**config.mk**
```make
export PLATFORM = ihp-sg13g2
export DESIGN_NAME = pc_sequencer_flat
export DESIGN_NICKNAME = d
export VERILOG_FILES = /design/src/rtl/pc_sequencer_pkg.sv /design/src/rtl/pc_sequencer_if.sv /design/src/rtl/pc_sequencer_return_stack.sv /design/src/rtl/pc_sequencer.sv /design/src/flat_wrapper.sv
export SDC_FILE = /design/constraint.sdc
export NUM_CORES = 1
export LEC_CHECK = 0
export CAP_MARGIN = 25
export CORE_MARGIN = 22
export CORE_UTILIZATION = 53
export DETAILED_ROUTE_END_ITERATION = 12
export DONT_BUFFER_PORTS = 1
export GPL_ROUTABILITY_DRIVEN = 0
export PLACE_DENSITY = 0.74
export SYNTH_ARGS = -nofsm -noshare
export SYNTH_HDL_FRONTEND = slang
export SYNTH_SLANG_ARGS = --single-unit
```
**constraint.sdc**
```tcl
create_clock -name clk -period 3.5 [get_ports clk]
set_clock_uncertainty 0.05 [all_clocks]
set_input_delay 0.35 -clock clk [delete_from_list [all_inputs] [get_ports clk]]
set_output_delay 0.35 -clock clk [all_outputs]
set_load 0.01 [all_outputs]
```
**src/rtl/pc_sequencer_pkg.sv**
```systemverilog
// pc_sequencer_pkg: shared opcode and FSM state definitions for the program-counter sequencer
// and its controller.
package pc_sequencer_pkg;
    localparam int OP_W = 3;

    typedef enum logic [OP_W-1:0] {
        OP_SEQ  = 3'd0,
        OP_JMP  = 3'd1,
        OP_BZ   = 3'd2,
        OP_BNZ  = 3'd3,
        OP_CALL = 3'd4,
        OP_RET  = 3'd5,
        OP_HALT = 3'd6
    } op_e;

    typedef enum logic [1:0] {
        ST_RUN,
        ST_HALTED,
        ST_FAULT
    } state_e;

    // The unassigned eighth code behaves as a plain sequential step
    function automatic op_e decode_op(input logic [OP_W-1:0] raw);
        return (raw == 3'd7) ? OP_SEQ : op_e'(raw);
    endfunction
endpackage

```
**src/rtl/pc_sequencer_if.sv**
```systemverilog
// pc_sequencer_if: controller-to-sequencer bundle; master is the controller side,
// slave is the sequencer.
interface pc_sequencer_if #(parameter int PC_W = 12);
    logic            stall;
    logic [2:0]      op;
    logic [PC_W-1:0] target;
    logic            zero;
    logic            resume;
    logic [PC_W-1:0] pc;
    logic            fetch_en;
    logic            halted;
    logic            fault;
    logic            ovf;
    logic            unf;

    modport master (
        output stall, op, target, zero, resume,
        input  pc, fetch_en, halted, fault, ovf, unf
    );

    modport slave (
        input  stall, op, target, zero, resume,
        output pc, fetch_en, halted, fault, ovf, unf
    );
endinterface

```
**src/rtl/pc_sequencer_return_stack.sv**
```systemverilog
// return_stack: LIFO of return addresses with full/empty status.
// Entries are not reset; only the pointer is, so stale data is unreachable.
module return_stack #(
    parameter int PC_W        = 12,
    parameter int STACK_DEPTH = 8
) (
    input  logic            clk,
    input  logic            rst,
    input  logic            i_push,
    input  logic            i_pop,
    input  logic [PC_W-1:0] i_data,
    output logic [PC_W-1:0] o_data,
    output logic            o_full,
    output logic            o_empty
);
    localparam int AW = $clog2(STACK_DEPTH);

    logic [PC_W-1:0] r_mem [STACK_DEPTH];
    logic [AW:0]     r_sp;
    logic [AW-1:0]   w_top;

    assign o_full  = (r_sp == (AW+1)'(STACK_DEPTH));
    assign o_empty = (r_sp == '0);
    assign w_top   = r_sp[AW-1:0] - AW'(1);
    assign o_data  = r_mem[w_top];

    always_ff @(posedge clk or negedge rst) begin
        if (!rst)
            r_sp <= '0;
        else if (i_push && !o_full)
            r_sp <= r_sp + (AW+1)'(1);
        else if (i_pop && !o_empty)
            r_sp <= r_sp - (AW+1)'(1);
    end

    always_ff @(posedge clk) begin
        if (i_push && !o_full)
            r_mem[r_sp[AW-1:0]] <= i_data;
    end
endmodule

```
**src/rtl/pc_sequencer.sv**
```systemverilog
// pc_sequencer: program-counter sequencer with branches, call/return stack,
// halt/resume and a reset-only fault state.
module pc_sequencer
    import pc_sequencer_pkg::*;
#(
    parameter int PC_W        = 12,
    parameter int STACK_DEPTH = 8
) (
    input logic         clk,
    input logic         rst,
    pc_sequencer_if.slave bus
);
    logic [PC_W-1:0] r_pc;
    logic [PC_W-1:0] w_pc_nxt;
    logic [PC_W-1:0] w_pc_inc;
    logic [PC_W-1:0] w_ret_pc;
    state_e          r_state;
    state_e          w_state_nxt;
    op_e             w_op;
    logic            r_ovf;
    logic            r_unf;
    logic            w_ovf_set;
    logic            w_unf_set;
    logic            w_push;
    logic            w_pop;
    logic            w_full;
    logic            w_empty;

    return_stack #(
        .PC_W       (PC_W),
        .STACK_DEPTH(STACK_DEPTH)
    ) u_stack (
        .clk    (clk),
        .rst    (rst),
        .i_push (w_push),
        .i_pop  (w_pop),
        .i_data (w_pc_inc),
        .o_data (w_ret_pc),
        .o_full (w_full),
        .o_empty(w_empty)
    );

    always_comb begin
        w_op        = decode_op(bus.op);
        w_pc_inc    = r_pc + PC_W'(1);
        w_pc_nxt    = r_pc;
        w_state_nxt = r_state;
        w_push      = 1'b0;
        w_pop       = 1'b0;
        w_ovf_set   = 1'b0;
        w_unf_set   = 1'b0;
        if (!bus.stall && r_state == ST_RUN) begin
            case (w_op)
                OP_JMP:  w_pc_nxt = bus.target;
                OP_BZ:   w_pc_nxt = bus.zero ? bus.target : w_pc_inc;
                OP_BNZ:  w_pc_nxt = bus.zero ? w_pc_inc : bus.target;
                OP_CALL: begin
                    w_push      = !w_full;
                    w_ovf_set   = w_full;
                    w_pc_nxt    = w_full ? r_pc : bus.target;
                    w_state_nxt = w_full ? ST_FAULT : ST_RUN;
                end
                OP_RET: begin
                    w_pop       = !w_empty;
                    w_unf_set   = w_empty;
                    w_pc_nxt    = w_empty ? r_pc : w_ret_pc;
                    w_state_nxt = w_empty ? ST_FAULT : ST_RUN;
                end
                OP_HALT: w_state_nxt = ST_HALTED;
                default: w_pc_nxt = w_pc_inc;
            endcase
        end else if (!bus.stall && r_state == ST_HALTED && bus.resume) begin
            w_pc_nxt    = w_pc_inc;
            w_state_nxt = ST_RUN;
        end
    end

    always_ff @(posedge clk or negedge rst) begin
        if (!rst) begin
            r_pc    <= '0;
            r_state <= ST_RUN;
            r_ovf   <= 1'b0;
            r_unf   <= 1'b0;
        end else begin
            r_pc    <= w_pc_nxt;
            r_state <= w_state_nxt;
            r_ovf   <= r_ovf | w_ovf_set;
            r_unf   <= r_unf | w_unf_set;
        end
    end

    assign bus.pc       = r_pc;
    assign bus.fetch_en = (r_state == ST_RUN) && !bus.stall;
    assign bus.halted   = (r_state == ST_HALTED);
    assign bus.fault    = (r_state == ST_FAULT);
    assign bus.ovf      = r_ovf;
    assign bus.unf      = r_unf;
endmodule

```
**src/flat_wrapper.sv**
```systemverilog
// flat-port wrapper written by rule: the top's interface ports become plain ports
module pc_sequencer_flat import pc_sequencer_pkg::*;
#(
    parameter int PC_W        = 12,
    parameter int STACK_DEPTH = 8
)
  (clk, rst, bus_stall, bus_op, bus_target, bus_zero, bus_resume, bus_pc, bus_fetch_en, bus_halted, bus_fault, bus_ovf, bus_unf);
  pc_sequencer_if #(.PC_W(PC_W)) bus_i ();
  input logic clk;
  input logic rst;
  input wire logic [$bits(bus_i.stall)-1:0] bus_stall;
  input wire logic [$bits(bus_i.op)-1:0] bus_op;
  input wire logic [$bits(bus_i.target)-1:0] bus_target;
  input wire logic [$bits(bus_i.zero)-1:0] bus_zero;
  input wire logic [$bits(bus_i.resume)-1:0] bus_resume;
  output wire logic [$bits(bus_i.pc)-1:0] bus_pc;
  output wire logic [$bits(bus_i.fetch_en)-1:0] bus_fetch_en;
  output wire logic [$bits(bus_i.halted)-1:0] bus_halted;
  output wire logic [$bits(bus_i.fault)-1:0] bus_fault;
  output wire logic [$bits(bus_i.ovf)-1:0] bus_ovf;
  output wire logic [$bits(bus_i.unf)-1:0] bus_unf;
  assign bus_i.stall = bus_stall;
  assign bus_i.op = bus_op;
  assign bus_i.target = bus_target;
  assign bus_i.zero = bus_zero;
  assign bus_i.resume = bus_resume;
  assign bus_pc = bus_i.pc;
  assign bus_fetch_en = bus_i.fetch_en;
  assign bus_halted = bus_i.halted;
  assign bus_fault = bus_i.fault;
  assign bus_ovf = bus_i.ovf;
  assign bus_unf = bus_i.unf;
  pc_sequencer #(.PC_W(PC_W), .STACK_DEPTH(STACK_DEPTH)) u_core (.clk(clk), .rst(rst), .bus(bus_i));
endmodule
```
==> out/qor.csv, run 1 <==
stage,metric,value,unit
pwr,p_leak,495,nW
clocking,clock-sinks,116,
run,cap_viol_max_count,0,
routing,drt_iter0_markers,355,
clocking,cts_setup_buffers,0,
routing,drtPass1Iterations,4,
pwr,p_int,4.34,mW
logic_synthesis,synthCells,565,
cells_and_area,drive_gt1_frac,0.0725,
min_path,hold_path_class,input port to asynchronous set/reset pin,
worst_setup_path,cp-end-kind,flip-flop,
pwr,swShare,0.241,
pwr,clkPwrFrac,0.331,
logic_synthesis,synth_area_leaders,"dfrbpq_1 54%, mux4_1 8.0%, o21ai_1 6.7%",
global_routing,grtUsageTotal,0.0791,
logic_synthesis,yosysTopAreaCellShare,0.543,
cells_and_area,syn2layout_area_growth,20.7,%
cells_and_area,finalCoreUtilization,0.662,
clocking,hold_buffers,0,
sta,maxSlewViolCount,0,
sta,rsz0062_at_grt,no,
place,numPortBuffers,0,
floorplan,fp.dieArea,34000,um^2
global_routing,metal3_usage,0.127,
global_routing,overflow,0,
logic_synthesis,yosys.cell_count.top_type,dfrbpq_1,
worst_setup_path,r2r_setup_slack,1.44,ns
sta,hold_viol,0,
worst_setup_path,reg2reg_from,u_core.u_stack.r_sp[1]$_DFFE_PN0P_,
cells_and_area,fillers,870,
clocking,cts_resized,0,
global_routing,gr-usage-metal4,0.00372,
pwr,p_switching,1.38,mW
floorplan,taps,0,
logic_synthesis,ys_seq_area_frac,0.543,
routing,vias_per_cell,6.26,
worst_setup_path,startpoint_type,flip-flop,
global_routing,first_global_vias,4519,
pwr,seqPwrFrac,0.457,
floorplan,pin_count,37,
clocking,cts_tree,built,
sta,fin_ws,1.44,ns
place,hpwlAfterDp,14300,um
status,status,"finished, violations left",
pwr,vdd_drop_max,5650,uV
logic_synthesis,synth_flop_cell,dfrbpq_1,
sta,fmax,486,MHz
logic_synthesis,synth_top_cells_by_count,"116 x dfrbpq_1, 77 x o21ai_1, 73 x nand2_1, 54 x nor2_1, 47 x a21oi_1",
floorplan,dieWidth,184,um
cells_and_area,finalInstanceArea,12600,um^2
sta,tns,0,ns
pwr,share_comb_of_total_power,0.212,
cells_and_area,multi_input_area,4260,um^2
floorplan,floorplan.initialDensity,0.548,
worst_setup_path,worstPathArrival,2.23,ns
worst_setup_path,critPathKind,flip-flop to flip-flop,
global_routing,busiest_layer,Metal2,
global_routing,grt_max_degree,21,
routing,wl_metal4,1100,um
logic_synthesis,yosys.area.top_type,dfrbpq_1,
pwr,powerDensity,453,nW/um^2
clocking,clkLatencyLatePin,0.36,ns
cells_and_area,n_antenna_cell,0,
status,violations,fanout limit,
worst_setup_path,r2r-end,u_core.u_stack.r_mem[6][4]$_DFFE_PP_,
routing,postRouteAntennaNets,0,
cells_and_area,seq_area,5680,um^2
sta,drv_fanout,1,
worst_setup_path,crit_required,3.67,ns
sta,finalSetupViolations,0,
clocking,cts_buffers,49,
logic_synthesis,synthesis.area,10500,um^2
sta,min_period,2.06,ns
logic_synthesis,ys_types,31,
routing,drcViolationCount,0,
floorplan,core-area,19100,um^2
worst_setup_path,crit_start,u_core.u_stack.r_sp[1]$_DFFE_PN0P_,
clocking,h-tree-depth,5,
global_routing,grtUsagemetal2,0.194,
clocking,cts_root_buf,buf_8,
global_routing,grt_pass1_wl,30700,um
worst_setup_path,r2r_cells,7,
clocking,clkTransAtPathRegs,0.03,ns
logic_synthesis,syn_avg_cell_area,18.5,um^2
sta,period_share,0.587,
floorplan,chipHeight,184,um
logic_synthesis,synth-seq-cells,116,
routing,wl_metal2,9640,um
routing,avgRoutedWirePerCell,27.4,um
sta,worst_slew_pin_slew,0.551,ns
place,place_area,11100,um^2
routing,routed_wl,19600,um
logic_synthesis,yosys_warnings,1,
clocking,clockBufferDepth,3,
routing,dr_total_vias,4492,
worst_setup_path,path_max_fanout,8,
global_routing,antenna_found_initial,0,
sta,relSlewSlack,0.780,
routing,route.metal3.wl,8910,um
cells_and_area,nNetsFinal,727,
place,pre_cts_slack,1.43,ns
floorplan,rows,36,
registers in the layout, summed over array words and instances (netlist names):
register              cells
u_core.bus.ovf            1
u_core.bus.pc            12
u_core.bus.unf            1
u_core.r_state            2
u_core.u_stack.r_mem     96
u_core.u_stack.r_sp       4
worst max-delay path by stage:
stage                     slack (ns)                                    end  cells after the start
after CTS                       1.40   u_core.u_stack.r_mem[6][3]$_DFFE_PP_                      7
after global placement          1.45  u_core.u_stack.r_mem[6][11]$_DFFE_PP_                      7
after global routing            1.26   u_core.u_stack.r_mem[6][1]$_DFFE_PP_                      7
final                           1.44   u_core.u_stack.r_mem[6][4]$_DFFE_PP_                      7
after floorplan                 2.02  u_core.u_stack.r_mem[3][11]$_DFFE_PP_                     10
after detailed placement        1.43   u_core.u_stack.r_mem[6][3]$_DFFE_PP_                      7
per-layer routing:
layer | part of all wire | vias up
Metal1 | - | 2280
Metal2 | 0.49 | 2050
Metal3 | 0.45 | 162
Metal4 | 0.056 | 0
Metal5 | 0 | -
critical path, stage by stage (launching register included):
cell,delay [ns]
dfrbpq_1,0.26
buf_1,0.30
buf_1,0.29
nor2b_1,0.24
nand3_1,0.25
buf_1,0.21
buf_1,0.18
o21ai_1,0.13
layout by cell type (no fill, tap or decap), types with 5 or more instances in the layout:
master / count
mux4_1: 22
mux2_1: 16
a21oi_1: 47
xnor2_1: 13
buf_8: 33
a221oi_1: 10
nand3_1: 8
inv_1: 24
nand2_1: 73
o21ai_1: 77
nor2_1: 54
buf_1: 47
buf_16: 16
tiehi: 96
a22oi_1: 11
dfrbpq_1: 116
and2_1: 11
nor2b_1: 10
xor2_1: 5
nor3_1: 6
nand2b_1: 9
per-stage QoR:
stage	cells	hold WS, ns	power (mW)
2_1_floorplan	660	0.212	3.51
3_3_place_gp	656	0.223	3.79
3_5_place_dp	656	0.228	3.81
4_1_cts	717	0.0244	5.72
5_1_grt	717	0.0152	5.93
6_report	717	0.0364	5.71
power by group through the flow:
stage	sequential, mW	clock, mW	combinational (mW)
after floorplan	2.52	0	0.991
after global placement	2.61	0	1.17
after detailed placement	2.62	0	1.19
after CTS	2.61	1.90	1.21
after global routing	2.65	1.97	1.32
final	2.61	1.89	1.21
cell type report:
type,count,area share
Multi-Input combinational cell,384,0.338
Timing Repair Buffer,47,0.0270
Sequential cell,116,0.450
Clock inverter,12,0.00517
Tie cell,96,0.0552
Clock buffer,49,0.119
Inverter,13,0.00575
cell families after synthesis:
group                  Yosys count  synth area share
other                            1          0.000694
AND/OR/NAND/NOR                180             0.138
flip-flops                     116             0.543
buffers and inverters           64            0.0484
multiplexers                    38             0.108
AO/OA/AOI/OAI                  148             0.137
XOR/XNOR                        18            0.0250
No activity file was read; power rests on OpenSTA's default activity.
==> run 2: changes to the inputs <==
Settings changed: ABC_AREA from default to 1, PLACE_DENSITY 0.74 to 0.77.
Clock period 3.5 ns to 1.66 ns, I/O delays scaled along.
==> out/qor.csv, run 2 <==
stage,metric,value,unit
cells_and_area,finalCoreUtilization,0.684,
min_path,hold_path_class,input port to flip-flop,
cells_and_area,nNetsFinal,826,
status,status,"finished, violations left",
pwr,p_leak,469,nW
sta,fmax,656,MHz
logic_synthesis,synthesis.area,10300,um^2
clocking,cts_tree,built,
routing,routed_wl,21700,um
place,numPortBuffers,0,
cells_and_area,multi_input_area,4010,um^2
logic_synthesis,yosysTopAreaCellShare,0.554,
clocking,cts_root_buf,buf_8,
cells_and_area,finalInstanceArea,12900,um^2
clocking,clkLatencyLatePin,0.36,ns
pwr,powerDensity,992,nW/um^2
pwr,vdd_drop_max,23200,uV
global_routing,antenna_found_initial,0,
floorplan,floorplan.initialDensity,0.544,
sta,rsz0062_at_grt,no,
floorplan,dieWidth,183,um
global_routing,grt_pass1_wl,33600,um
sta,relSlewSlack,0.864,
logic_synthesis,synth_top_cells_by_count,"116 x dfrbpq_1, 95 x nor2_1, 86 x a21oi_1, 55 x nand2_1, 50 x a22oi_1",
place,dp.cells,741,
routing,drcViolationCount,0,
cells_and_area,largest_reg_flops,96,
routing,postRouteAntennaNets,0,
worst_setup_path,cp-end-kind,flip-flop,
logic_synthesis,synth_flop_cell,dfrbpq_1,
sta,hold_viol,0,
logic_synthesis,yosys_warnings,1,
logic_synthesis,synth_area_leaders,"dfrbpq_1 55%, a21oi_1 7.6%, nor2_1 6.7%",
cells_and_area,final_common_cell,dfrbpq_1,
cells_and_area,fillers,847,
sta,drv_fanout,1,
sta,worst_slew_pin_slew,0.341,ns
logic_synthesis,synth-seq-cells,116,
cells_and_area,syn2layout_area_growth,25.7,%
logic_synthesis,synthCells,620,
sta,min_period,1.53,ns
cells_and_area,seq_area,5680,um^2
logic_synthesis,ys_types,28,
logic_synthesis,yosys.area.top_type,dfrbpq_1,
sta,maxSlewViolCount,0,
floorplan,rows,36,
worst_setup_path,critPathKind,flip-flop to flip-flop,
place,hpwlAfterDp,15100,um
worst_setup_path,startpoint_type,flip-flop,
global_routing,grt_max_degree,21,
cells_and_area,final_cells,816,
global_routing,first_global_vias,4953,
clocking,clkTransAtPathRegs,0.02,ns
worst_setup_path,worstPathArrival,1.70,ns
floorplan,fp.dieArea,33600,um^2
place,place_area,11100,um^2
global_routing,grtUsageTotal,0.0877,
worst_setup_path,crit_required,1.83,ns
clocking,clock-sinks,116,
floorplan,chipHeight,183,um
global_routing,overflow,0,
floorplan,core-area,18900,um^2
logic_synthesis,yosys.cell_count.top_type,dfrbpq_1,
routing,drtPass1Iterations,4,
floorplan,taps,0,
routing,vias_per_cell,6.15,
cells_and_area,final_cell_mix,"116 x dfrbpq_1, 96 x tiehi, 93 x nor2_1",
clocking,h-tree-depth,5,
cells_and_area,n_antenna_cell,0,
cells_and_area,drive_gt1_frac,0.109,
logic_synthesis,ys_seq_area_frac,0.554,
sta,hold_ws,0.0300,ns
routing,drt_iter0_markers,245,
run,cap_viol_max_count,0,
routing,avgRoutedWirePerCell,26.6,um
routing,dr_total_vias,5017,
sta,period_share,0.919,
clocking,clockBufferDepth,3,
sta,finalSetupViolations,0,
floorplan,pin_count,37,
sta,tns,0,ns
logic_synthesis,syn_avg_cell_area,16.6,um^2
status,violations,fanout limit,
clocking,cts_buffers,49,
worst_setup_path,path_max_fanout,8,
run 2: cell types whose count changed after synthesis, sizes merged, moves of 8 or more:
cell | previous run | this run
mux4 | 22 | 0
buf | 51 | 35
mux2 | 16 | 24
a221oi | 10 | 0
a21oi | 47 | 86
nand3 | 8 | 37
nor2 | 54 | 99
inv | 13 | 47
and2 | 11 | 2
nand2 | 73 | 60
o21ai | 77 | 18
a22oi | 11 | 50
run 2: worst paths after layout:
check	slack, ns	to	start	cells after the start
max	0.13	u_core.u_stack.r_mem[0][10]$_DFFE_PP_	u_core.bus.pc[1]$_DFFE_PN0P_	9
min	0.03	u_core.r_state[0]$_DFFE_PN0P_	bus_op[2]	3
max reg2reg	0.13	u_core.u_stack.r_mem[0][10]$_DFFE_PP_	u_core.bus.pc[1]$_DFFE_PN0P_	9
min reg2reg	0.24	u_core.u_stack.r_mem[0][5]$_DFFE_PP_	u_core.u_stack.r_mem[0][5]$_DFFE_PP_	2
max in group asynchronous	0.47	u_core.u_stack.r_sp[0]$_DFFE_PN0P_	rst	4
min in group asynchronous	0.56	u_core.bus.pc[10]$_DFFE_PN0P_	rst	2
run 2: report_power, final:
group	switching, mW	internal, mW
Combinational	1.79	1.03
Clock	1.16	2.87
Sequential	0.518	5.44
run 2: logic make-up after synthesis:
group                  synth area share
flip-flops                        0.554
multiplexers                     0.0424
AND/OR/NAND/NOR                   0.183
AO/OA/AOI/OAI                     0.153
buffers and inverters            0.0557
other                          0.000707
XOR/XNOR                         0.0113
run 2: area by class of cell:
class | instances | area share
sequential | 116 | 0.440
multi-input combinational | 421 | 0.311
clock buffer | 49 | 0.117
tie | 96 | 0.0540
timing repair buffer | 75 | 0.0528
inverter | 47 | 0.0205
clock inverter | 12 | 0.00506
run 2: worst max-delay path, stage by stage, from the launching register on:
cell	delay [ns]
dfrbpq_1	0.25
nand2_2	0.12
nor3_2	0.14
nand4_1	0.13
buf_2	0.12
nor3_2	0.12
nand2_1	0.15
nand2b_2	0.06
nand2_2	0.13
o21ai_1	0.11
run 2: what timing repair did:
item / CTS / global route
hold endpoints to repair: 27 / 0
setup endpoints to repair: 0 / 45
gates resized for setup: 0 / 8
hold buffers: 9 / 0
setup buffers: 0 / 2
run 2: per-layer routing:
layer,wire length [um],track usage
Metal5,46,0
Metal3,8890,0.131
Metal4,1080,0.00216
Metal2,11700,0.229
run 2: per-stage QoR:
step	setup slack, ns	total power [mW]
2_1_floorplan	0.312	7.72
3_3_place_gp	0.154	8.52
3_5_place_dp	0.0608	8.66
4_1_cts	0.0515	12.8
5_1_grt	0.0104	13.4
6_report	0.135	12.8
